--- src/rtl/line_window_pkg.sv ---
// Shared types and default geometry for the sliding-window line-buffer controller.
package line_window_pkg;

  typedef enum logic [1:0] {IDLE, PRIME, RUN, FLUSH} state_e;

  localparam int DEF_IMG_W  = 1920;
  localparam int DEF_IMG_H  = 1080;
  localparam int DEF_KERNEL = 3;

  function automatic int calc_half(input int kernel);
    return (kernel - 1) / 2;
  endfunction

  // Row counter must reach IMG_H+HALF so the flush rows can be tracked past the last input row.
  function automatic int row_cnt_w(input int img_h, input int kernel);
    return $clog2(img_h + calc_half(kernel) + 1);
  endfunction

  localparam int DEF_HALF  = calc_half(DEF_KERNEL);
  localparam int DEF_COL_W = $clog2(DEF_IMG_W);
  localparam int DEF_ROW_W = row_cnt_w(DEF_IMG_H, DEF_KERNEL);

endpackage

--- src/rtl/line_window_ctrl_raster_counter.sv ---
// Raster column/row position tracker with end-of-line resync and line-length error detection.
module raster_counter
  import line_window_pkg::*;
#(
  parameter int IMG_W = DEF_IMG_W,
  parameter int CW    = DEF_COL_W,
  parameter int RW    = DEF_ROW_W
) (
  input  logic          clk,
  input  logic          rst,
  input  logic          clr,
  input  logic          adv,
  input  logic          restart,
  input  logic          chk,
  input  logic          eol,
  output logic [CW-1:0] cur_col,
  output logic [RW-1:0] cur_row,
  output logic [RW-1:0] row_step,
  output logic          err
);

  localparam logic [CW-1:0] COL_LAST = CW'(IMG_W - 1);
  localparam logic [CW-1:0] COL_ONE  = CW'(1);
  localparam logic [RW-1:0] ROW_ONE  = RW'(1);

  logic [CW-1:0] col_q, col_d, col_step;
  logic [RW-1:0] row_q, row_d;
  logic          last, eol_early, eol_miss, wrap;

  // A restarting pixel is treated as (0,0) regardless of where the counters stood.
  always_comb begin
    cur_col   = restart ? '0 : col_q;
    cur_row   = restart ? '0 : row_q;
    last      = (cur_col == COL_LAST);
    eol_early = chk & eol & ~last;
    eol_miss  = chk & ~eol & last;
    wrap      = last | eol_early;
    col_step  = col_q;
    row_step  = row_q;
    if (adv) begin
      col_step = wrap ? '0 : cur_col + COL_ONE;
      row_step = wrap ? cur_row + ROW_ONE : cur_row;
    end
    err = adv & (eol_early | eol_miss);
  end

  always_comb begin
    col_d = clr ? '0 : col_step;
    row_d = clr ? '0 : row_step;
  end

  always_ff @(posedge clk) begin
    if (rst) begin
      col_q <= '0;
      row_q <= '0;
    end else begin
      col_q <= col_d;
      row_q <= row_d;
    end
  end

endmodule

--- src/rtl/line_window_ctrl.sv ---
// Sequencer for a KERNEL-1 line-buffer cascade: prime, run, flush, window-centre coordinates and borders.
// Optional macro LINE_WINDOW_CTRL_ERR_CNT_EN adds err_cnt (saturating) and frame_cnt (wrapping) outputs.
module line_window_ctrl
  import line_window_pkg::*;
#(
  parameter int IMG_W  = DEF_IMG_W,
  parameter int IMG_H  = DEF_IMG_H,
  parameter int KERNEL = DEF_KERNEL
) (
  input  logic                     clk,
  input  logic                     rst,
  input  logic                     s_valid,
  output logic                     s_ready,
  input  logic                     s_sof,
  input  logic                     s_eol,
  output logic                     lb_ena,
  output logic                     lb_pad,
  output logic                     win_valid,
  output logic [$clog2(IMG_H)-1:0] win_row,
  output logic [$clog2(IMG_W)-1:0] win_col,
  output logic                     win_top,
  output logic                     win_bot,
  output logic                     win_left,
  output logic                     win_right,
  output logic                     frame_done,
  output logic                     err_len
`ifdef LINE_WINDOW_CTRL_ERR_CNT_EN
  ,
  output logic [15:0]              err_cnt,
  output logic [15:0]              frame_cnt
`endif
);

  localparam int HALF = calc_half(KERNEL);
  localparam int CW   = $clog2(IMG_W);
  localparam int WRW  = $clog2(IMG_H);
  localparam int RW   = row_cnt_w(IMG_H, KERNEL);

  localparam logic [RW-1:0] ROW_HALF  = RW'(HALF);
  localparam logic [RW-1:0] ROW_2HALF = RW'(2 * HALF);
  localparam logic [RW-1:0] ROW_H     = RW'(IMG_H);
  localparam logic [RW-1:0] ROW_END   = RW'(IMG_H + HALF);
  localparam logic [CW-1:0] COL_LEFT  = CW'(HALF);
  localparam logic [CW-1:0] COL_RIGHT = CW'(IMG_W - HALF);

  state_e         state_q, state_d, cnt_state;
  logic           accept, adv, restart, chk, clr, cnt_err;
  logic [CW-1:0]  cur_col;
  logic [RW-1:0]  cur_row, row_step;
  logic           win_valid_q, win_valid_d, frame_done_q, frame_done_d, err_len_q, err_len_d;
  logic [WRW-1:0] win_row_q, win_row_d;
  logic [CW-1:0]  win_col_q, win_col_d;
  logic           top_q, top_d, bot_q, bot_d, left_q, left_d, right_q, right_d;

  assign s_ready = (state_q != FLUSH);
  assign lb_pad  = (state_q == FLUSH);
  assign accept  = s_valid & s_ready;
  // Pixels arriving in IDLE only count once they carry start-of-frame.
  assign adv     = (state_q == FLUSH) | (accept & ((state_q != IDLE) | s_sof));
  assign restart = accept & s_sof;
  assign chk     = (state_q != FLUSH);
  assign lb_ena  = adv;

  raster_counter #(.IMG_W(IMG_W), .CW(CW), .RW(RW)) u_cnt (
    .clk      (clk),
    .rst      (rst),
    .clr      (clr),
    .adv      (adv),
    .restart  (restart),
    .chk      (chk),
    .eol      (s_eol),
    .cur_col  (cur_col),
    .cur_row  (cur_row),
    .row_step (row_step),
    .err      (cnt_err)
  );

  always_comb begin
    cnt_state    = (row_step >= ROW_H) ? FLUSH : (row_step >= ROW_HALF) ? RUN : PRIME;
    state_d      = state_q;
    win_valid_d  = 1'b0;
    frame_done_d = 1'b0;
    err_len_d    = cnt_err;
    clr          = 1'b0;
    case (state_q)
      IDLE: begin
        if (restart) state_d = cnt_state;
      end
      PRIME, RUN: begin
        if (accept) begin
          win_valid_d = (cur_row >= ROW_HALF);
          if (s_sof) err_len_d = 1'b1;
          state_d = cnt_state;
        end
      end
      FLUSH: begin
        win_valid_d = 1'b1;
        if (row_step == ROW_END) begin
          frame_done_d = 1'b1;
          clr          = 1'b1;
          state_d      = IDLE;
        end
      end
      default: state_d = IDLE;
    endcase
  end

  // Window centre trails the input row by HALF; coordinates hold while no window is issued.
  always_comb begin
    win_row_d = win_row_q;
    win_col_d = win_col_q;
    top_d     = top_q;
    bot_d     = bot_q;
    left_d    = left_q;
    right_d   = right_q;
    if (win_valid_d) begin
      win_row_d = WRW'(cur_row - ROW_HALF);
      win_col_d = cur_col;
      top_d     = (cur_row < ROW_2HALF);
      bot_d     = (cur_row >= ROW_H);
      left_d    = (cur_col < COL_LEFT);
      right_d   = (cur_col >= COL_RIGHT);
    end
  end

  always_ff @(posedge clk) begin
    if (rst) begin
      state_q      <= IDLE;
      win_valid_q  <= 1'b0;
      frame_done_q <= 1'b0;
      err_len_q    <= 1'b0;
      win_row_q    <= '0;
      win_col_q    <= '0;
      top_q        <= 1'b0;
      bot_q        <= 1'b0;
      left_q       <= 1'b0;
      right_q      <= 1'b0;
    end else begin
      state_q      <= state_d;
      win_valid_q  <= win_valid_d;
      frame_done_q <= frame_done_d;
      err_len_q    <= err_len_d;
      win_row_q    <= win_row_d;
      win_col_q    <= win_col_d;
      top_q        <= top_d;
      bot_q        <= bot_d;
      left_q       <= left_d;
      right_q      <= right_d;
    end
  end

  assign win_valid  = win_valid_q;
  assign win_row    = win_row_q;
  assign win_col    = win_col_q;
  assign win_top    = top_q;
  assign win_bot    = bot_q;
  assign win_left   = left_q;
  assign win_right  = right_q;
  assign frame_done = frame_done_q;
  assign err_len    = err_len_q;

`ifdef LINE_WINDOW_CTRL_ERR_CNT_EN
  logic [15:0] err_cnt_q, err_cnt_d, frame_cnt_q, frame_cnt_d;

  always_comb begin
    err_cnt_d   = err_cnt_q;
    frame_cnt_d = frame_cnt_q;
    if (err_len_q && (err_cnt_q != 16'hFFFF)) err_cnt_d = err_cnt_q + 16'd1;
    if (frame_done_q) frame_cnt_d = frame_cnt_q + 16'd1;
  end

  always_ff @(posedge clk) begin
    if (rst) begin
      err_cnt_q   <= '0;
      frame_cnt_q <= '0;
    end else begin
      err_cnt_q   <= err_cnt_d;
      frame_cnt_q <= frame_cnt_d;
    end
  end

  assign err_cnt   = err_cnt_q;
  assign frame_cnt = frame_cnt_q;
`endif

endmodule

--- config.mk ---
export PLATFORM = ihp-sg13g2
export DESIGN_NAME = line_window_ctrl
export DESIGN_NICKNAME = d
export VERILOG_FILES = /design/src/rtl/line_window_pkg.sv /design/src/rtl/line_window_ctrl_raster_counter.sv /design/src/rtl/line_window_ctrl.sv
export SDC_FILE = /design/constraint.sdc
export NUM_CORES = 1
export LEC_CHECK = 0
export ABC_CLOCK_PERIOD_IN_PS = 3000
export BUFFER_PORTS_ARGS = -buffer_cell sg13g2_buf_2
export CORE_ASPECT_RATIO = 1.4
export CORE_MARGIN = 17
export CORE_UTILIZATION = 61
export CTS_BUF_LIST = sg13g2_buf_2 sg13g2_buf_4 sg13g2_buf_8
export DETAILED_ROUTE_END_ITERATION = 16
export PLACE_DENSITY_LB_ADDON = 0.3
export SLEW_MARGIN = 20
export SYNTH_ARGS = -nofsm -noshare
export SYNTH_HDL_FRONTEND = slang
export SYNTH_HIERARCHICAL = 1
export SYNTH_SLANG_ARGS = --single-unit
--- constraint.sdc ---
create_clock -name clk -period 3 [get_ports clk]
set_input_delay 0.45 -clock clk [delete_from_list [all_inputs] [get_ports clk]]
set_output_delay 0.45 -clock clk [all_outputs]
set_load 0.02 [all_outputs]
# == Word level (Yosys, flattened, before mapping) ==
# Index checks and enable logic that the tools add are counted.
# totals
register_bits,53
inputBits,5
word_cells,68
# classes
muxes,18
n_lt_le_gt_ge,7
n_reduce_logical,5
n_eq_ne,9
add_sub_neg,3
bitwise_logic,14
# op_table
operator,n
$mux W11,5
$ge A11 B11 Y1 const B,3
$add A11 B1 Y11 const B,2
$eq A11 B11 Y1 const B,2
$ge A11 B1 Y1 const B,2
$lt A11 B1 Y1 const B,1
$lt A11 B2 Y1 const B,1
$sub A11 B1 Y11 const B,1
$mux W2,5
$and A1 B1 Y1,8
$mux W1,6
$pmux W2 S3,1
$eq A2 B2 Y1 const B,2
$ne A2 B1 Y1 const B,2
$ne A2 B2 Y1 const B,2
$or A1 B1 Y1,4
$reduce_or A2 Y1,2
$reduce_and A3 Y1,1
$eq A2 B1 Y1 const B,1
$logic_not A2 Y1,1
$not A1 Y1,2
$pmux W1 S2,1
$reduce_bool A2 Y1,1

# == Depth between registers and ports, before layout ==
# Gate-level depths: netlist (run 1).
# logic_depth
ltp_word,15
depth_mapped,17
mapped_depth_nobuf,15

# == By module ==
# The synthesis (run 1) kept the hierarchy.
# modules_own_cells
module,area_each_um2,cells_each,instances
line_window_ctrl,3394.7,203,1
raster_counter,3006.1,225,1

# == Worst setup path before layout (run 1) ==
# OpenSTA, ideal clock, no wires.
# synth_timing
path_type,register -> register
from,register state_q[1]
to,register u_cnt.col_q[0]
stages_incl_launch_ff,18
synth_period_minus_slack_ns,2.589
path_buffers,4
setup_slack_ns,0.411
arrival_ns,2.465
required_time_ns,2.876
cell_sequence,dfrbpq_1 and2_1 buf_4 inv_1 and3_1 nor2b_1 and4_1 a21o_1 buf_8 mux2_1 nand2_1 nor4_1 nand4_1 inv_1 or2_1 buf_1 buf_1 nor2_1
# synth_rtl
element,line_no,text
"start, declared",line_window_ctrl.sv:46,"state_e state_q, state_d, cnt_state;"
"start signal, assigned",line_window_ctrl.sv:139,state_q <= state_d;
$eq A2 B2 Y1,--,
named net lb_pad,line_window_ctrl.sv:17,"output logic lb_pad,"
$or A1 B1 Y1,line_window_ctrl.sv:59,assign adv = (state_q == FLUSH) | (accept & ((state_q != IDLE) | s_sof));
$mux W11,line_window_ctrl_raster_counter.sv:40,if (adv) begin
named net row_step[8],line_window_ctrl.sv:49,"logic [RW-1:0] cur_row, row_step;"
$eq A11 B11 Y1,line_window_ctrl.sv:98,if (row_step == ROW_END) begin
$mux W1,line_window_ctrl.sv:98,
$mux W1,line_window_ctrl.sv:85,case (state_q)
named net clr,line_window_ctrl.sv:47,"logic accept, adv, restart, chk, clr, cnt_err;"
$reduce_or A2 Y1 (no line),--,
"end signal, assigned",line_window_ctrl_raster_counter.sv:57,col_q <= col_d;
"end, declared",line_window_ctrl_raster_counter.sv:26,"logic [CW-1:0] col_q, col_d, col_step;"
# The timed path passes the listed nets, and every way through them passes these cells.
# A chain may end at the register's enable or synchronous reset.

# == Worst setup path in the final report (run 1) ==
# layout_timing
from,register state_q[0]
to,register u_cnt.col_q[8]
# layout_rtl
element,line_no,text
$ne A2 B2 Y1,line_window_ctrl.sv:55,assign s_ready = (state_q != FLUSH);
$and A1 B1 Y1,line_window_ctrl.sv:57,assign accept = s_valid & s_ready;
$and A1 B1 Y1,line_window_ctrl.sv:60,assign restart = accept & s_sof;
named net restart,line_window_ctrl.sv:47,
$mux W11,line_window_ctrl_raster_counter.sv:33,cur_row = restart ? '0 : row_q;
named net cur_row[1],line_window_ctrl.sv:49,
$add A11 B1 Y11,line_window_ctrl_raster_counter.sv:42,row_step = wrap ? cur_row + ROW_ONE : cur_row;
$mux W11,line_window_ctrl_raster_counter.sv:42,
$mux W11,line_window_ctrl_raster_counter.sv:40,
named net row_step[5],line_window_ctrl.sv:49,
$eq A11 B11 Y1,line_window_ctrl.sv:98,
$mux W1,line_window_ctrl.sv:98,
$mux W1,line_window_ctrl.sv:85,
named net clr,line_window_ctrl.sv:47,
$reduce_or A2 Y1 (no line),--,
# The timed path passes the listed nets, and every way through them passes these cells.

==> metrics, run 1 <==
number of nets in the layout=545; top-area cell type share of the netlist area=0.406; CTS tree=done; top post-synthesis cells by count=dfrbpq_1 (53), o21ai_1 (40), a21oi_1 (37); most common cell in the synthesized netlist=dfrbpq_1; layout overhead on the synthesized area=12.5%; share of cells above drive strength 1=0.142; Post-Syn Instances=428; Die X-Extent=121 um; Root Buffer=buf_4; vias per std cell=about 6.6; post-synth cell types=38; largest net degree at the start of global routing=9; TNS Setup=0 ns; CP dominant cell by count=buf_1; max-fanout violation count=0; CP arrival=slightly below 3 ns; port buffer count=36; Max Slew Vio Count=0; actual slew at the worst max-slew pin=around 0.37 ns; Post-CTS Setup Inserts=0; antenna cells=0; Yosys top cell by area=dfrbpq_1; num ports=37; maximum root-to-sink buffer count=2; Cell Area, Synth=6400 um2; fin crit share=0.930; setup violators final=0; Final Skew=approximately 0.0075 ns; Int Pwr=1.13 mW; Routed WL=12400 um; Starting Density=0.636; first-pass GRT wire length=20800 um; Req. time, crit path=3.12 ns; dpl cells=529; drt drc=0; via count=~3600; filler instances=484; RSZ-0062 raised after global routing=no; outcome=completed; post_cts resized=0; Comb power frac=0.106; Core Region=10100 um2; Multi-input gate area=roughly 3300 um2; GPL Wtd Cong=0.494; total clock sinks=53; final std cells w/o fill=541; row count=31; Worst-Skew Late Latency=0.23 ns; GRT overflow=0; Seq/Total Area, Yosys=0.406; register area=2600 um2; synthesized flop and latch total=53; DR pass1 iterations=5; max frequency=359 MHz; DRT iter0 DRCs=379; Leakage=~210 nW; cts hold-fix bufs=0; ys flop type=dfrbpq_1; initial antenna violation count=0; H-tree Lvls=3; Die ar.=18700 um2; worst min path class=reg2reg; CTS Buf Count=9; fin crit period=2.79 ns; Slowest-stage cell, CP=dfrbpq_1; synth top area cells=dfrbpq_1 (41%), o21ai_1 (5.7%), a21oi_1 (5.2%); Avg WL per Cell=23.0 um; Final Util=0.715; Tot GR Track Use=0.0956; Seq pwr share=0.702; Clk pwr share=0.191; Max transition margin=0.854; PwrDens=192 nW/um2; Routed Antenna Nets=0; Clk pin slew, worst setup/hold paths=0.05 ns; Net Sw Power=approximately 0.26 mW; # Max-Cap Violations=0; Yosys warning total=4; Crit. End Element=register; worst IR drop on VDD=approximately 2.5 mV; CP Class=reg2reg; vias in the first global route=around 3400; CP peak stage delay=0.25 ns; # Taps=0; Hold Vio Cnt, Final=0; Sw Ratio=0.187; Cell Chain, Critical Path=and2_1 > inv_1 > and3_1 > buf_1 > nor2b_1 > and4_1 > a21o_1 > buf_1 > mux2_1 > nand2_1 > and4_1 > nand4_1 > inv_1 > or2_1 > buf_1 > nor2_1; synthesized area per cell=15.0 um2; Detailed Place HPWL=9920 um; CP startpoint kind=register; CP Max Fanout=8; die height=155 um
cell type report:
class,instances,share of cell area
Clock inverter,3,0.00227
Inverter,31,0.0234
Timing Repair Buffer,78,0.0882
Multi-Input combinational cell,314,0.454
Sequential cell,53,0.361
Clock buffer,9,0.0181
Tie cell,53,0.0534
worst max-delay path, delay by kind of cell, from the launching register on:
family	cells	cell delay, ns
buffers and inverters	5	0.66
muxes	1	0.20
AOI/OAI and AO/OA	1	0.17
DFF	1	0.25
and+or+nand+nor	9	1.40
cell families after synthesis:
logic type	synth area share
and+or+nand+nor	0.298
AOI/OAI and AO/OA	0.174
buffers and inverters	0.0816
DFF	0.406
muxes	0.0230
xor gates and xnor gates	0.0159
other	0.00227
worst paths after layout:
path,from,end,slack (ns),cells past startpoint
worst max register to register,state_q[0],u_cnt/col_q[8],0.21,16
worst min register to register,win_row[6],win_row[6],0.29,2
worst max-delay path,state_q[0],u_cnt/col_q[8],0.21,16
worst min-delay path,win_row[6],win_row[6],0.29,2
power groups by stage:
| stage | sequential (mW) | clock [mW] | combinational [mW] |
|---|---|---|---|
| 2_1_floorplan | 0.987 | 0 | 0.116 |
| 3_3_place_gp | 0.986 | 0 | 0.140 |
| 3_5_place_dp | 0.986 | 0 | 0.144 |
| 4_1_cts | 0.972 | 0.274 | 0.144 |
| 5_1_grt | 0.972 | 0.299 | 0.164 |
| 6_report | 0.972 | 0.265 | 0.147 |
registers in the layout, indices dropped and copies added, names as in the netlist:
| register | cells |
|---|---|
| err_len | 1 |
| frame_done | 1 |
| state_q | 2 |
| u_cnt/col_q | 11 |
| u_cnt/row_q | 11 |
| win_bot | 1 |
| win_col | 11 |
| win_left | 1 |
| win_right | 1 |
| win_row | 11 |
| win_top | 1 |
| win_valid | 1 |
per-stage QoR:
step	hold slack [ns]	total power [mW]	instance area, um2	worst slack (ns)
global route	0.326	1.43	7200	0.0447
CTS	0.303	1.39	7200	0.297
detailed placement	0.290	1.13	7050	0.181
global placement	0.278	1.13	7050	0.306
finish	0.294	1.39	7200	0.211
floorplan	0.281	1.10	6770	0.411
routing by layer:
| metal | vias to the layer above | GRT usage | wire, um |
|---|---|---|---|
| Metal4 | 7 | 0.000743 | 822 |
| Metal1 | 1744 | - | - |
| Metal5 | - | 0 | 66 |
| Metal3 | 176 | 0.136 | 5060 |
| Metal2 | 1624 | 0.258 | 6500 |
cells in the final DEF (no fill, tap or decap), types with 4 or more instances in the layout:
cell and instances:
buf_4 9, and4_1 9, a21oi_1 37, mux2_1 7, and2_1 7, buf_2 38
xnor2_1 5, and3_1 5, tiehi 53, or3_1 4, buf_1 40, a22oi_1 9
a21oi_2 17, nor3_1 17, inv_1 34, nor2_1 19, nand2_1 27, nor4_2 5
o21ai_1 40, nor3_2 4, nor2b_1 14, nand2b_1 11, nand3_1 34, nand4_1 12
nor4_1 13, dfrbpq_1 53
Note: power is estimated with default switching activity, not from simulation.
==> run 2, diff against run 1 <==
--- a/config.mk
+++ b/config.mk
@@ -16,5 +16,4 @@
 export SLEW_MARGIN = 20
 export SYNTH_ARGS = -nofsm -noshare
 export SYNTH_HDL_FRONTEND = slang
-export SYNTH_HIERARCHICAL = 1
 export SYNTH_SLANG_ARGS = --single-unit
==> run 2 against run 1 <==
Compared with the run above:
- synthesized cell count shrank 9.3%
- setup slack better by 0.58 ns
- routed wire length down 13%
- final area down 7.4%
- sequential power about the same
- non-clock buffer count shrank 10
- register-to-register slack improved by 0.58 ns
- first-iteration DRC count decreased by 2.6%
- critical endpoint is now u_cnt.row_q[4]
- largest power group unchanged
==> metrics, run 2 <==
Detailed Place HPWL=8600 um (-13%); Yosys warning total=1 (-3); drt drc=0 (unchanged); Hold Path Depth=2 (unchanged); total clock sinks=53 (unchanged); Routed Antenna Nets=0 (unchanged); fin crit period=2.21 ns (-0.583 ns); CTS tree=done; hold_ws=0.296 ns (+0.00140 ns); RSZ-0062 raised after global routing=no; max-fanout violation count=0 (unchanged); overall power=1.34 mW (-3.4%); Hold Path End=win_col[5]; DRT iter0 DRCs=369 (-2.6%); Tot GR Track Use=0.0890 (-0.00660); Routed WL=10800 um (-13%); Clk pin slew, worst setup/hold paths=0.05 ns (about the same); filler instances=450 (-7.0%); top post-synthesis cells by count=dfrbpq_1 (53), nor2_1 (49), nand2_1 (33); Post-Syn Instances=388 (-9.3%); outcome=completed; die height=151 um (-2.9%); CTS Buf Count=9 (unchanged); Avg WL per Cell=21.9 um (-5.0%); Hold Vio Cnt, Final=0 (unchanged); # Taps=0 (unchanged); port buffer count=36 (unchanged); Worst-Skew Late Latency=0.24 ns (about the same); number of nets in the layout=500 (-8.3%); most frequent cells in the layout=dfrbpq_1 (53), tiehi (53), nor2_1 (49); Crit. End Element=register; CP startpoint kind=register; Core Region=9420 um2 (-6.5%); r2r worst-path depth=12 (-4); synth top area cells=dfrbpq_1 (44%), nor2_1 (6.0%), a21oi_1 (4.7%); Worst R2R Start=state_q[1]; initial antenna violation count=0 (unchanged); # Max-Cap Violations=0 (unchanged); share of cells above drive strength 1=0.137 (-0.00523); synthesized flop and latch total=53 (unchanged); vias per std cell=6.11 (-6.9%); row count=30 (-3.2%); CP arrival=2.32 ns (-0.59 ns); top-area cell type share of the netlist area=0.437 (+0.0315); largest net degree at the start of global routing=9 (unchanged); Root Buffer=buf_4; vias in the first global route=2981 (-13%); H-tree Lvls=3 (unchanged); Post-CTS Setup Inserts=0 (unchanged); ys flop type=dfrbpq_1; fin crit share=0.735 (-0.194); dpl cells=484 (-8.5%); Die X-Extent=117 um (-2.6%); cts hold-fix bufs=0 (unchanged); DR pass1 iterations=4 (-1); Final Skew=0.00712 ns (-0.000351 ns); max frequency=453 MHz (+26%); post-synth cell types=41 (+7.9%); most common cell in the synthesized netlist=dfrbpq_1; GRT overflow=0 (unchanged); RR Endpoint=u_cnt.row_q[4]; Cell Area, Synth=5940 um2 (-7.2%); antenna cells=0 (unchanged); Starting Density=0.631 (-0.00496); Final Util=0.708 (-0.00680); via count=3032 (-15%); worst IR drop on VDD=2.28 mV (-10%); CP Class=reg2reg; final std cells w/o fill=496 (-8.3%); Leakage=202 nW (-4.7%); layout overhead on the synthesized area=12.3%; Yosys top cell by area=dfrbpq_1; first-pass GRT wire length=17800 um (-14%); Max transition margin=0.839 (-0.0150); TNS Setup=0 ns (unchanged); actual slew at the worst max-slew pin=0.405 ns (+0.0377 ns); worst min path class=reg2reg; Max Slew Vio Count=0 (unchanged); Die ar.=17700 um2 (-5.4%); HP Start=win_col[5]; setup violators final=0 (unchanged); post_cts resized=0 (unchanged); maximum root-to-sink buffer count=2 (unchanged); num ports=37 (unchanged); CP Max Fanout=7 (-1); synthesized area per cell=15.3 um2 (+2.4%); r2r setup slk=0.79 ns (+0.58 ns); GPL Wtd Cong=0.477 (-3.4%); Req. time, crit path=3.11 ns (about the same); PwrDens=201 nW/um2 (+4.2%); Seq/Total Area, Yosys=0.437 (+0.0315)
[run 2: cell types whose count changed in the layout (fill, tap and decap cells not counted), sizes merged, moves of 9 or more]
cell	change
nor3	+9
buf	-10
nand3	-15
inv	-25
a21oi	-18
nor2	+39
o21ai	-16
[run 2: worst max-delay path, stage by stage, from the launching register on]
cell,delay (ns)
dfrbpq_1,0.22
buf_1,0.13
and2_2,0.20
inv_8,0.05
nand2_2,0.07
buf_1,0.17
nand4_1,0.15
or3_1,0.18
a221oi_1,0.20
nand4_1,0.27
nand2b_2,0.13
buf_1,0.22
nor3_1,0.08
[run 2: area by class of cell]
class | instances | area, um2 | share of cell area
tie cells | 53 | 385 | 0.0577
clock inverters | 3 | 16.3 | 0.00245
flip-flops and latches | 53 | 2600 | 0.389
inverters | 6 | 47.2 | 0.00707
multi-input cells | 304 | 2940 | 0.440
clock buffers | 9 | 131 | 0.0196
repair buffers | 68 | 559 | 0.0838
[run 2: logic make-up (layout without fill, tap and decap cells)]
| family | after synthesis | count (layout) | share of synthesized area |
|---|---|---|---|
| simple gates | 212 | 212 | 0.325 |
| compound gates | 77 | 77 | 0.131 |
| flops | 53 | 53 | 0.437 |
| buf+inv | 30 | 86 | 0.0675 |
| xor+xnor | 12 | 12 | 0.0293 |
| mux | 3 | 3 | 0.00916 |
| other cells | 1 | 53 | 0.00122 |
[run 2: worst max-delay path by stage]
stage / start / end / slack [ns] / cells after the start
after floorplan: s_valid / u_cnt.col_q[0] / 1.22 / 10
after global placement: s_valid / u_cnt.col_q[3] / 0.82 / 10
after detailed placement: s_valid / u_cnt.col_q[4] / 0.71 / 10
after CTS: state_q[1] / u_cnt.col_q[4] / 0.83 / 12
after global routing: state_q[1] / u_cnt.row_q[4] / 0.58 / 12
final: state_q[1] / u_cnt.row_q[4] / 0.79 / 12
[run 2: where the power goes]
group          switching, mW  internal [mW]
clock                  0.148          0.114
sequential           0.00640          0.964
combinational         0.0711         0.0346
[run 2: per-layer routing]
metal	part of all wire	vias to the layer above	wire (um)	track usage
Metal5	0.0023	-	25	0
Metal2	0.49	1332	5350	0.240
Metal4	0.079	4	851	0.00332
Metal3	0.43	133	4620	0.129
Metal1	-	1563	-	-
[run 2: stage by stage]
stage / cell area (um2) / setup WS [ns]
6_report: 6670 / 0.794
5_1_grt: 6670 / 0.582
4_1_cts: 6670 / 0.826
3_5_place_dp: 6520 / 0.708
3_3_place_gp: 6520 / 0.819
2_1_floorplan: 6320 / 1.22
==> run 3, diff against run 2 <==
--- a/config.mk
+++ b/config.mk
@@ -5,7 +5,7 @@
 export SDC_FILE = /design/constraint.sdc
 export NUM_CORES = 1
 export LEC_CHECK = 0
-export ABC_CLOCK_PERIOD_IN_PS = 3000
+export ABC_CLOCK_PERIOD_IN_PS = 2200
 export BUFFER_PORTS_ARGS = -buffer_cell sg13g2_buf_2
 export CORE_ASPECT_RATIO = 1.4
 export CORE_MARGIN = 17
==> constraint.sdc (replaced) <==
create_clock -name clk -period 2.2 [get_ports clk]
set_input_delay 0.33 -clock clk [delete_from_list [all_inputs] [get_ports clk]]
set_output_delay 0.33 -clock clk [all_outputs]
set_load 0.02 [all_outputs]
==> run 3 against run 2 <==
Compared with the run above:
- register-to-register slack lost 0.59 ns
- critical endpoint is now u_cnt.col_q[6]
- critical path type unchanged
- fmax grew 10%
- via count shrank 0.92%
- highest routed layer unchanged
==> metrics, run 3 (synthesis results as in run 2) <==
vias per std cell=6.00 (-1.9%); Max Slew Vio Count=0 (unchanged); CP peak stage delay=0.26 ns (about the same); CP startpoint kind=register; Cell Chain, Critical Path=nand4_1 > nor4_2 > a21oi_1 > or3_1 > a221oi_1 > nand4_1 > nand2b_2 > buf_1 > a21oi_1; max-fanout violation count=0 (unchanged); Core Region=9420 um2 (unchanged); Die ar.=17700 um2 (unchanged); maximum root-to-sink buffer count=2 (unchanged); initial antenna violation count=0 (unchanged); RSZ-0062 raised after global routing=no; Req. time, crit path=2.31 ns (-0.80 ns); fin crit share=0.909 (+0.173); Max transition margin=0.880 (+0.0416); layout overhead on the synthesized area=12.9%; CP Class=reg2reg; fin crit period=2.00 ns (-0.207 ns); TNS Setup=0 ns (unchanged); Tot GR Track Use=0.0911 (+0.00216); Metal4 WL post-DR=683 um (-20%); Crit. End Element=register; DR pass1 iterations=4 (unchanged); Avg WL per Cell=22.0 um (+0.74%); Slowest-stage cell, CP=dfrbpq_1; post_cts resized=0 (unchanged); Starting Density=0.631 (unchanged); cts hold-fix bufs=0 (unchanged); most frequent cells in the layout=dfrbpq_1 (53), tiehi (53), nor2_1 (49); Metal3 wire length=4750 um (+2.9%); # Max-Cap Violations=0 (unchanged); share of cells above drive strength 1=0.138 (+0.000628); Worst-Skew Late Latency=0.24 ns (about the same); num ports=37 (unchanged); port buffer count=36 (unchanged); CTS tree=done; Post-CTS Setup Inserts=0 (unchanged); Final Skew=0.0129 ns (+0.00581 ns); worst min path class=in2reg; first-pass GRT wire length=18300 um (+2.5%); via count=3004 (-0.92%); Root Buffer=buf_4; Detailed Place HPWL=8720 um (+1.5%); Die X-Extent=117 um (unchanged); # Taps=0 (unchanged); setup violators final=0 (unchanged); Routed WL=11000 um (+1.8%); worst IR drop on VDD=2.92 mV (+28%); actual slew at the worst max-slew pin=0.300 ns (-0.104 ns); Hold Vio Cnt, Final=0 (unchanged); Routed Antenna Nets=0 (unchanged); outcome=completed; max frequency=500 MHz (+10%); H-tree Lvls=3 (unchanged); GRT overflow=0 (unchanged); PwrDens=273 nW/um2 (+36%); GPL Wtd Cong=0.483 (+1.2%); Final Util=0.712 (+0.00405); row count=30 (unchanged); drt drc=0 (unchanged); DRT iter0 DRCs=263 (-29%); antenna cells=0 (unchanged); CP Max Fanout=7 (unchanged); CP arrival=2.11 ns (-0.21 ns); number of nets in the layout=505 (+1.0%); CTS Buf Count=9 (unchanged); vias in the first global route=2989 (+0.27%); largest net degree at the start of global routing=9 (unchanged); die height=151 um (unchanged); Metal2 WL=5590 um (+4.6%); total clock sinks=53 (unchanged); Clk pin slew, worst setup/hold paths=0.06 ns (about the same); Leakage=192 nW (-5.0%)
## run 3: cell count changes in the layout (fill, tap and decap cells not counted), sizes merged
cell and change:
buf +5
## run 3: metrics by stage
stage	area, um2	total power, mW	worst slack [ns]	std cells	hold slack, ns
after global placement	6560	1.48	0.265	489	0.285
after CTS	6710	1.84	0.213	501	0.266
after detailed placement	6560	1.48	0.156	489	0.290
final	6710	1.83	0.200	501	0.275
after floorplan	6320	1.45	0.486	440	0.318
after global routing	6710	1.90	0.0289	501	0.249
## run 3: cell type report
type	count	area, um2
clock buffers	9	131
clock inverters	3	16.3
fillers	479	2710
inverters	6	47.2
multi-input cells	304	2940
flip-flops and latches	53	2600
tie cells	53	385
repair buffers	73	597
## run 3: metal layers
layer / up-vias / part of all wire / GRT usage
Metal5: - / 0.00036 / 0
Metal3: 121 / 0.43 / 0.134
Metal4: 2 / 0.062 / 0.00442
Metal1: 1574 / - / -
Metal2: 1307 / 0.51 / 0.242
## run 3: final timing paths
kind	startpoint	slack, ns	depth (start not counted)	to
max	u_cnt.col_q[1]	0.20	9	u_cnt.col_q[6]
min	rst	0.28	2	err_len
min reg2reg	win_col[5]	0.30	2	win_col[5]
max reg2reg	u_cnt.col_q[1]	0.20	9	u_cnt.col_q[6]
## run 3: power by group
| group | internal, mW | total, mW | switching (mW) |
|---|---|---|---|
| registers | 1.31 | 1.32 | 0.00728 |
| logic | 0.0480 | 0.148 | 0.0996 |
| clock network | 0.155 | 0.360 | 0.204 |
## run 3: critical path, delay by kind of cell (launching register included)
kind / cells / cell delay, ns
and+or+nand+nor: 5 / 0.92
DFF: 1 / 0.26
AOI/OAI and AO/OA: 3 / 0.48
buffers and inverters: 1 / 0.21
